--- src/rtl/gray_counter_updown.sv ---
// Up/down counter with a registered Gray-code view and a binary shadow.
// Gray output changes one bit per step, so other clock domains can sample it safely.
module gray_counter_updown #(
    parameter int WIDTH = 4,
    parameter bit WRAP  = 1'b1
) (
    input  logic             clk,
    input  logic             rst_n,
    input  logic             en,
    input  logic             up,
    input  logic             load,
    input  logic [WIDTH-1:0] load_bin,
    output logic [WIDTH-1:0] gray_out,
    output logic [WIDTH-1:0] bin_out,
    output logic             wrap,
    output logic             sat
);

    localparam logic [WIDTH-1:0] MAXV = '1;
    localparam logic [WIDTH-1:0] MINV = '0;

    logic [WIDTH-1:0] nb;
    logic             nwrap;
    logic             nsat;

    // Next count plus the wrap/sat flags for this edge; load beats en.
    always_comb begin
        nb    = bin_out;
        nwrap = 1'b0;
        nsat  = sat;
        if (load) begin
            nb   = load_bin;
            nsat = 1'b0;
        end else if (en && up) begin
            if (bin_out == MAXV) begin
                if (WRAP) begin
                    nb    = MINV;
                    nwrap = 1'b1;
                    nsat  = 1'b0;
                end else begin
                    nsat = 1'b1;
                end
            end else begin
                nb   = bin_out + 1'b1;
                nsat = 1'b0;
            end
        end else if (en) begin
            if (bin_out == MINV) begin
                if (WRAP) begin
                    nb    = MAXV;
                    nwrap = 1'b1;
                    nsat  = 1'b0;
                end else begin
                    nsat = 1'b1;
                end
            end else begin
                nb   = bin_out - 1'b1;
                nsat = 1'b0;
            end
        end
    end

    // Binary and Gray registered together from the same next value.
    always_ff @(posedge clk) begin
        if (!rst_n) begin
            bin_out  <= '0;
            gray_out <= '0;
            wrap     <= 1'b0;
            sat      <= 1'b0;
        end else begin
            bin_out  <= nb;
            gray_out <= nb ^ (nb >> 1);
            wrap     <= nwrap;
            sat      <= WRAP ? 1'b0 : nsat;
        end
    end

endmodule

--- config.mk ---
export PLATFORM = ihp-sg13g2
export DESIGN_NAME = gray_counter_updown
export DESIGN_NICKNAME = d
export VERILOG_FILES = /design/src/rtl/gray_counter_updown.sv
export SDC_FILE = /design/constraint.sdc
export NUM_CORES = 1
export LEC_CHECK = 0
export BUFFER_PORTS_ARGS = -buffer_cell sg13g2_buf_2
export CORE_AREA = 18 18 81 84
export CTS_CLUSTER_DIAMETER = 100
export DETAILED_ROUTE_END_ITERATION = 10
export DIE_AREA = 0 0 99 102
export MAX_ROUTING_LAYER = Metal4
export PLACE_DENSITY = 0.42
export SLEW_MARGIN = 20
export SYNTH_ARGS = -nofsm -noshare
export SYNTH_HDL_FRONTEND = slang
export SYNTH_SLANG_ARGS = --single-unit
export TNS_END_PERCENT = 20
--- constraint.sdc ---
create_clock -name clk -period 1.4 [get_ports clk]
set_input_delay 0.28 -clock clk [delete_from_list [all_inputs] [get_ports clk]]
set_output_delay 0.28 -clock clk [all_outputs]
set_load 0.05 [all_outputs]
==> results of run 1 <==
-- sequential cells by signal, indices dropped and copies added, names as in the netlist --
name / flops
wrap: 1
gray_out: 4
bin_out: 3
-- worst max-delay path, stage by stage, from the launching register on --
cell and delay (ns):
dfrbpq_1 0.29, nor2_1 0.09, a21o_1 0.14, a221oi_1 0.20
xor2_1 0.16, and2_1 0.10
-- report_power, final --
part / internal (mW) / switching, mW
clock network: 0.0423 / 0.0471
logic: 0.0469 / 0.0757
registers: 0.332 / 0.0110
total: 0.421 / 0.134
-- routing by layer --
metal	part of all wire	global-route usage	up-vias
Metal1	-	-	236
Metal2	0.59	0.06723	157
Metal4	0	0	0
Metal3	0.41	0.04162	0
Metal5	0	-	-
-- path summary, 6_finish.rpt --
kind               startpoint          end  slack [ns]  depth (start not counted)
setup / recovery   bin_out[0]  gray_out[1]        0.31                          5
hold / removal          rst_n   bin_out[1]        0.33                          2
setup reg to reg   bin_out[0]  gray_out[1]        0.31                          5
hold reg to reg   gray_out[3]         wrap        0.48                          2
-- layout by cell type (no fill, tap or decap), types with 3 or more instances in the layout --
cell	netlist	layout
a21o_1	3	3
and2_1	8	8
buf_2	0	20
dfrbpq_1	8	8
nand2_1	3	3
o21ai_1	4	4
tiehi	1	8
xnor2_1	3	3
xor2_1	4	4
-- cells by family after synthesis --
kind of cell,count (synthesis),share of synthesized area
AO/OA/AOI/OAI,10,0.1238
buffers and inverters,5,0.04391
multiplexers,1,0.01996
XOR/XNOR,7,0.1118
flip-flops,8,0.4311
other,2,0.01597
AND/OR/NAND/NOR,23,0.2535
-- cell type report --
class | count | share of cell area
Clock buffer | 3 | 0.02431
Tie cell | 9 | 0.05835
Timing Repair Buffer | 18 | 0.1442
Multi-Input combinational cell | 41 | 0.4133
Sequential cell | 8 | 0.3501
Inverter | 2 | 0.009725
==> flow_metrics.env, run 1 <==
export IMPL_antenna_found_initial=0
export IMPL_tap_cells=0
export IMPL_cts_buffers=3
export IMPL_finalWorstSetupSlack_ns=0.3125
export IMPL_overflow=0
export IMPL_cts_max_level=1
export IMPL_utilization=0.2792
export IMPL_multiInputGateArea_um2=462.7
export IMPL_synth_avg_cell_area_um2=16.23
export IMPL_io_pins=19
export IMPL_initial_core_util=0.2267
export IMPL_wl_per_cell_um=21.19
export IMPL_rsz0062_at_grt="false"
export IMPL_path_class="reg -> reg"
export IMPL_wl_metal4_um=0
export IMPL_first_pass_iters=2
export IMPL_pre_cts_slack_ns=0.1953
export IMPL_leakagePower_nw=183.6
export IMPL_required_ns=1.44
export IMPL_synth_top_cells_by_count="and2_1 (8), dfrbpq_1 (8), o21ai_1 (4), xor2_1 (4)"
export IMPL_synth_warnings=1
export IMPL_critPathArrivalTime_ns=1.13
export IMPL_crit_path_start_kind="flop"
export IMPL_tightest_slew_ns=0.2049
export IMPL_port_buffer_count=17
export IMPL_seq_area_um2=391.9
export IMPL_hp_class="in -> reg"
export IMPL_tns_ns=0
export IMPL_peakVddDrop_mv=1.123
export IMPL_status="complete, no violations"
export IMPL_insertion_delay_ns=0.15
export IMPL_timing_hold_violations_final=0
export IMPL_gp_congestion=0.5783
export IMPL_die_y_um=102
export IMPL_power_density_nw_per_um2=495.8
export IMPL_layout_cells_non_filler=81
export IMPL_maxSlewHeadroom=0.9183
export IMPL_design_area_um2=1119
export IMPL_wl_mm=1.716
export IMPL_drv_fanout=0
export IMPL_drtAntennaViolNets=0
export IMPL_layout_drive_gt1_share=0.2716
export IMPL_synth_top_area_cell="dfrbpq_1"
export IMPL_fmaxAchievable_ghz=0.9195
export IMPL_syn_instance_count=56
export IMPL_slew_viol_final=0
export IMPL_nNetsFinal=92
export IMPL_postPlaceCellArea_um2=1092
export IMPL_hold_buffers=0
export IMPL_insertedDiodeCount=0
export IMPL_finalCriticalPeriod_ns=1.088
export IMPL_dieArea_um2=10100
export IMPL_ctsResizeCount=0
export IMPL_timing_final_crit_share=0.7768
export IMPL_core_um2=4010
export IMPL_fillers=283
export IMPL_syn_cell_area_um2=909.0
export IMPL_syn2layout_area_growth_pct=23.15
export IMPL_grt_pass1_vias=414
export IMPL_finalSetupViolations=0
export IMPL_synth_seq_area_share=0.4311
export IMPL_die_w_um=99
export IMPL_synth_area_leaders="dfrbpq_1 (43%), and2_1 (8.0%), xor2_1 (6.4%)"
export IMPL_drtIter0Drc=8
export IMPL_clock_path_buffers=2
export IMPL_synth_cell_types=23
export IMPL_cts_tree="done"
export IMPL_synth_top_area_share=0.4311
export IMPL_rows=17
export IMPL_cts_sinks=8
export IMPL_vias_per_cell=4.852
export IMPL_synth_top_flop_cell="dfrbpq_1"
export IMPL_grt_usage=0.03672
export IMPL_fin_hold_ws_ns=0.3344
export IMPL_wl_metal3_um=712
export IMPL_dp_cells=78
export IMPL_metal2_length_mm=1.004
export IMPL_root_buffer="buf_2"
export IMPL_postCtsSetupBuffers=0
export IMPL_grt_pass1_wl_mm=2.757
export IMPL_cts_clk_slew_worst_paths_ns=0.05
export IMPL_cp_max_fo=8
export IMPL_drc=0
export IMPL_fin_total_pwr_mw=0.5551
export IMPL_drv_cap=0
export IMPL_grt_max_degree=9
export IMPL_vias=393
export IMPL_end_kind="flop"
export IMPL_skew_ns=0.0003734
export IMPL_hpwl_mm=1.409
export IMPL_ys_seq_elements=8
No activity file was read; power rests on OpenSTA's default activity.
==> run 2: changes to the inputs <==
--- a/config.mk
+++ b/config.mk
@@ -5,13 +5,14 @@
 export SDC_FILE = /design/constraint.sdc
 export NUM_CORES = 1
 export LEC_CHECK = 0
+export ABC_AREA = 1
 export BUFFER_PORTS_ARGS = -buffer_cell sg13g2_buf_2
 export CORE_AREA = 18 18 81 84
 export CTS_CLUSTER_DIAMETER = 100
 export DETAILED_ROUTE_END_ITERATION = 10
 export DIE_AREA = 0 0 99 102
 export MAX_ROUTING_LAYER = Metal4
-export PLACE_DENSITY = 0.42
+export PLACE_DENSITY = 0.41
 export SLEW_MARGIN = 20
 export SYNTH_ARGS = -nofsm -noshare
 export SYNTH_HDL_FRONTEND = slang
==> constraint.sdc (replaced) <==
create_clock -name clk -period 1.05 [get_ports clk]
set_input_delay 0.21 -clock clk [delete_from_list [all_inputs] [get_ports clk]]
set_output_delay 0.21 -clock clk [all_outputs]
set_load 0.05 [all_outputs]
==> flow_metrics.env, run 2 <==
export IMPL_layout_drive_gt1_share=0.2979
export IMPL_die_y_um=102
export IMPL_first_pass_iters=2
export IMPL_io_pins=19
export IMPL_crit_path_start_kind="flop"
export IMPL_synth_cell_types=18
export IMPL_pwr_share_clk=0.163
export IMPL_vias_per_cell=4.606
export IMPL_slowest_delay_ns=0.21
export IMPL_fin_total_pwr_mw=0.7313
export IMPL_critPathArrivalTime_ns=0.94
export IMPL_status="complete, no violations"
export IMPL_slew_viol_final=0
export IMPL_yosysMostFrequentCell="nand2_1"
export IMPL_drc=0
export IMPL_min_path_cells=3
export IMPL_grt_usage=0.03485
export IMPL_synth_top_cells_by_count="nand2_1 (14), nand3_1 (10), inv_1 (9)"
export IMPL_insertedDiodeCount=0
export IMPL_utilization=0.2756
export IMPL_peakVddDrop_mv=2.895
export IMPL_fmaxAchievable_ghz=1.096
export IMPL_dp_cells=89
export IMPL_power_density_nw_per_um2=661.8
export IMPL_required_ns=1.08
export IMPL_drv_fanout=0
export IMPL_tns_ns=0
export IMPL_synth_area_leaders="dfrbpq_1 (45%), nand2_1 (12%), nand3_1 (10%)"
export IMPL_cts_tree="done"
export IMPL_dieArea_um2=10100
export IMPL_crit_chain="nor2_2 > nand3_1 > nand2_1 > nand2_1 > nand3_1 > nand3_1 > a21oi_1"
export IMPL_antenna_found_initial=0
export IMPL_maxSlewHeadroom=0.9466
export IMPL_postPlaceCellArea_um2=1060
export IMPL_grt_pass1_wl_mm=2.664
export IMPL_p_seq_frac=0.622
export IMPL_fin_hold_ws_ns=0.2376
export IMPL_power_internal_mw=0.5529
export IMPL_root_buffer="buf_2"
export IMPL_design_area_um2=1105
export IMPL_finalCriticalPeriod_ns=0.9125
export IMPL_power_frac_comb=0.215
export IMPL_end_kind="flop"
export IMPL_initial_core_util=0.2167
export IMPL_die_w_um=99
export IMPL_cts_max_level=1
export IMPL_wl_per_cell_um=18.00
export IMPL_core_um2=4010
export IMPL_gp_congestion=0.6105
export IMPL_finalSetupViolations=0
export IMPL_ys_seq_elements=8
export IMPL_grt_pass1_vias=475
export IMPL_hpwl_mm=1.412
export IMPL_port_buffer_count=17
export IMPL_final_common_cell="buf_2"
export IMPL_tightest_slew_ns=0.1340
export IMPL_vias=433
export IMPL_hold_start="rst_n"
export IMPL_cts_buffers=3
export IMPL_fillers=312
export IMPL_synth_top_area_share=0.4509
export IMPL_final_cell_mix="buf_2 (20), nand2_1 (14), nand3_1 (10)"
export IMPL_drtAntennaViolNets=0
export IMPL_timing_hold_violations_final=0
export IMPL_skew_ns=0.0002278
export IMPL_worstReg2RegStart="bin_out[0]"
export IMPL_syn2layout_area_growth_pct=27.14
export IMPL_wl_mm=1.692
export IMPL_cp_max_fo=5
export IMPL_cts_sinks=8
export IMPL_largest_reg_flops=4
export IMPL_tap_cells=0
export IMPL_synth_avg_cell_area_um2=12.97
export IMPL_timing_final_crit_share=0.8691
export IMPL_rr_worst_depth=7
export IMPL_clock_path_buffers=2
export IMPL_synth_top_flop_cell="dfrbpq_1"
export IMPL_path_class="reg -> reg"
export IMPL_syn_cell_area_um2=869.1
export IMPL_pre_cts_slack_ns=0.02951
export IMPL_synth_seq_area_share=0.4509
export IMPL_power_switching_mw=0.1783
export IMPL_drv_cap=0
export IMPL_synth_warnings=1
export IMPL_crit_start="bin_out[0]"
export IMPL_leakagePower_nw=179.7
export IMPL_reg_top3="gray_out (4), bin_out (3), wrap (1)"
export IMPL_rows=17
export IMPL_critPathMostFrequentCell="nand3_1"
export IMPL_synth_top_area_cell="dfrbpq_1"
export IMPL_slowest_stage="dfrbpq_2"
export IMPL_finalWorstSetupSlack_ns=0.1375
export IMPL_layout_cells_non_filler=94
export IMPL_drtIter0Drc=8
export IMPL_syn_instance_count=67
export IMPL_grt_max_degree=8
export IMPL_nNetsFinal=105
export IMPL_overflow=0
export IMPL_sw_frac_of_total=0.2437
export IMPL_cts_clk_slew_worst_paths_ns=0.05
export IMPL_largest_register="gray_out"
export IMPL_insertion_delay_ns=0.15
export IMPL_hp_class="in -> reg"
export IMPL_hold_buffers=0
## run 2: cell count changes in the layout (fill, tap and decap cells not counted), moves of 3 or more
cell,delta
nand2_1,+11
nand3_1,+8
and2_1,-7
inv_1,+7
o21ai_1,-4
xor2_1,-4
a21o_1,-3
nand2b_1,+3
nor2_2,+3
## run 2: routing by layer
layer	share of wire	track usage	routed length, um
Metal5	0	-	0
Metal4	0.0018	0	3
Metal3	0.41	0.03753	702
Metal2	0.58	0.06629	986
## run 2: layout make-up
| cell class | instances | area (um^2) | share of cell area |
|---|---|---|---|
| timing repair buffer | 19 | 168.7 | 0.1527 |
| sequential | 8 | 395.5 | 0.3580 |
| tie | 9 | 65.32 | 0.05911 |
| clock buffer | 3 | 27.22 | 0.02463 |
| inverter | 10 | 56.25 | 0.05090 |
| multi-input combinational | 45 | 391.9 | 0.3547 |
## run 2: worst max-delay path: cells and delay by family (launching register included)
family             cells  cell delay, ns
and+or+nand+nor        6            0.51
AOI/OAI and AO/OA      1            0.08
DFF                    1            0.21
## run 2: worst paths after layout
path,endpoint,slack (ns)
hold / removal,bin_out[2],0.24
setup reg to reg,gray_out[2],0.14
setup / recovery,gray_out[2],0.14
hold reg to reg,wrap,0.38
## run 2: repair_timing
action | CTS | global route
endpoints found under the setup margin | 0 | 2
resized for setup | 0 | 2
setup buffers | 0 | 2
## run 2: cells by family after synthesis
| logic type | after synthesis | share of synthesized area |
|---|---|---|
| simple gates | 41 | 0.4029 |
| other cells | 2 | 0.01670 |
| compound gates | 3 | 0.03132 |
| xor+xnor | 1 | 0.01670 |
| buf+inv | 12 | 0.08142 |
| flops | 8 | 0.4509 |
## run 2: power groups by stage
| stage | registers [mW] | clock network [mW] | logic (mW) |
|---|---|---|---|
| detailed placement | 0.458 | 0 | 0.158 |
| global placement | 0.458 | 0 | 0.157 |
| CTS | 0.453 | 0.128 | 0.159 |
| floorplan | 0.502 | 0 | 0.0670 |
| global route | 0.456 | 0.142 | 0.175 |
| finish | 0.455 | 0.119 | 0.157 |
==> run 3: changes to the inputs <==
==> constraint.sdc (replaced) <==
create_clock -name clk -period 0.9 [get_ports clk]
set_input_delay 0.18 -clock clk [delete_from_list [all_inputs] [get_ports clk]]
set_output_delay 0.18 -clock clk [all_outputs]
set_load 0.05 [all_outputs]
==> flow_metrics.env, run 3 (same netlist as run 2, synthesis figures left out) <==
export IMPL_clock_path_buffers=2
export IMPL_final_common_cell="buf_2"
export IMPL_vias_per_cell=4.606
export IMPL_rr_worst_depth=7
export IMPL_largest_reg_flops=4
export IMPL_cts_tree="done"
export IMPL_drv_fanout=0
export IMPL_crit_path_start_kind="flop"
export IMPL_timing_hold_violations_final=0
export IMPL_wl_metal3_um=715
export IMPL_violations="setup timing"
export IMPL_reg_top3="gray_out (4), bin_out (3), wrap (1)"
export IMPL_die_w_um=99
export IMPL_antenna_found_initial=0
export IMPL_peakVddDrop_mv=4.325
export IMPL_port_buffer_count=17
export IMPL_drc=0
export IMPL_fmaxAchievable_ghz=1.107
export IMPL_hpwl_mm=1.469
export IMPL_overflow=0
export IMPL_grt_pass1_wl_mm=2.793
export IMPL_finalWorstSetupSlack_ns=-0.003751
export IMPL_skew_ns=0.0003249
export IMPL_metal2_length_um=959
export IMPL_grt_usage=0.03585
export IMPL_insertedDiodeCount=0
export IMPL_maxSlewHeadroom=0.9481
export IMPL_initial_core_util=0.2167
export IMPL_cts_sinks=8
export IMPL_hp_class="in -> reg"
export IMPL_slew_viol_final=0
export IMPL_min_path_cells=3
export IMPL_root_buffer="buf_2"
export IMPL_end_kind="flop"
export IMPL_dp_cells=100
export IMPL_wl_per_cell_um=16.24
export IMPL_insertion_delay_ns=0.15
export IMPL_layout_cells_non_filler=104
export IMPL_critPathArrivalTime_ns=0.94
export IMPL_syn2layout_area_growth_pct=35.70
export IMPL_io_pins=19
export IMPL_fin_hold_ws_ns=0.2087
export IMPL_core_um2=4010
export IMPL_first_pass_iters=4
export IMPL_status="finished, violations left"
export IMPL_postCtsSetupBuffers=0
export IMPL_wl_metal4_um=14
export IMPL_path_class="reg -> reg"
export IMPL_grt_max_degree=8
export IMPL_drv_cap=0
export IMPL_vias=479
export IMPL_top_layer="Metal4"
export IMPL_hold_buffers=0
export IMPL_rsz0062_at_grt="true"
export IMPL_drtIter0Drc=9
export IMPL_finalSetupViolations=1
export IMPL_rows=17
export IMPL_wl_mm=1.689
export IMPL_cts_max_level=1
export IMPL_final_cell_mix="buf_2 (20), nand2_1 (14), buf_1 (12)"
export IMPL_cp_max_fo=4
export IMPL_dieArea_um2=10100
export IMPL_cts_clk_slew_worst_paths_ns=0.05
export IMPL_timing_final_crit_share=1.004
export IMPL_tap_cells=0
export IMPL_drtAntennaViolNets=0
export IMPL_grt_pass1_vias=505
export IMPL_leakagePower_nw=179.2
export IMPL_layout_drive_gt1_share=0.2788
export IMPL_cts_buffers=3
export IMPL_die_y_um=102
export IMPL_required_ns=0.93
export IMPL_power_density_nw_per_um2=746.6
export IMPL_tightest_slew_ns=0.1302
export IMPL_largest_register="gray_out"
export IMPL_finalCriticalPeriod_ns=0.9038
export IMPL_gp_congestion=0.6054
export IMPL_nNetsFinal=114
## run 3: cell count changes in the layout (fill, tap and decap cells not counted), sizes merged
cell  previous run  this run
buf             22        32
## run 3: routing by layer
metal | track usage | vias up
Metal4 | 0 | 0
Metal1 | - | 275
Metal5 | - | -
Metal3 | 0.03716 | 6
Metal2 | 0.07005 | 198
## run 3: layout make-up
cell class	instances	area [um^2]
Fill cell	289	2830
Sequential cell	8	395.5
Multi-Input combinational cell	45	391.9
Timing Repair Buffer	28	234.1
Tie cell	9	65.32
Inverter	10	58.06
Clock buffer	4	34.47
## run 3: stage by stage
stage	setup slack (ns)	setup TNS (ns)	power, mW	utilization	cell area [um^2]
finish	-0.003751	-0.003751	0.8805	0.2941	1179
global route	-0.1055	-0.3867	0.9293	0.2941	1179
CTS	-0.0009147	-0.001791	0.8911	0.2937	1178
detailed placement	-0.07521	-0.2354	0.7339	0.2851	1143
global placement	-0.06500	-0.1997	0.7339	0.2851	1143
floorplan	-0.006526	-0.006526	0.6661	-	923.5
## run 3: critical path: stages (launching register included)
cell and delay [ns]:
dfrbpq_2 0.21, nor2_2 0.09, nand3_1 0.15, nand2_1 0.06, nand2_1 0.05, nand3_1 0.05, nand3_1 0.10, a21oi_1 0.08
## run 3: where the power goes
part           switching [mW]  internal, mW  total (mW)
clock network          0.0777        0.0783       0.156
logic                   0.128        0.0679       0.196
registers             0.00935         0.519       0.528
total                   0.215         0.665       0.881
## run 3: final timing paths
path	startpoint	end	slack, ns
worst max-delay path	bin_out[0]	gray_out[2]	-0.004
worst min-delay path	rst_n	bin_out[2]	0.21
worst max register to register	bin_out[0]	gray_out[2]	-0.004
worst min register to register	gray_out[3]	wrap	0.40
## run 3: timing repair
| item | CTS | global route |
|---|---|---|
| pin swaps | 3 | 0 |
| setup endpoints to repair | 2 | 7 |
| gates resized for setup | 0 | 1 |
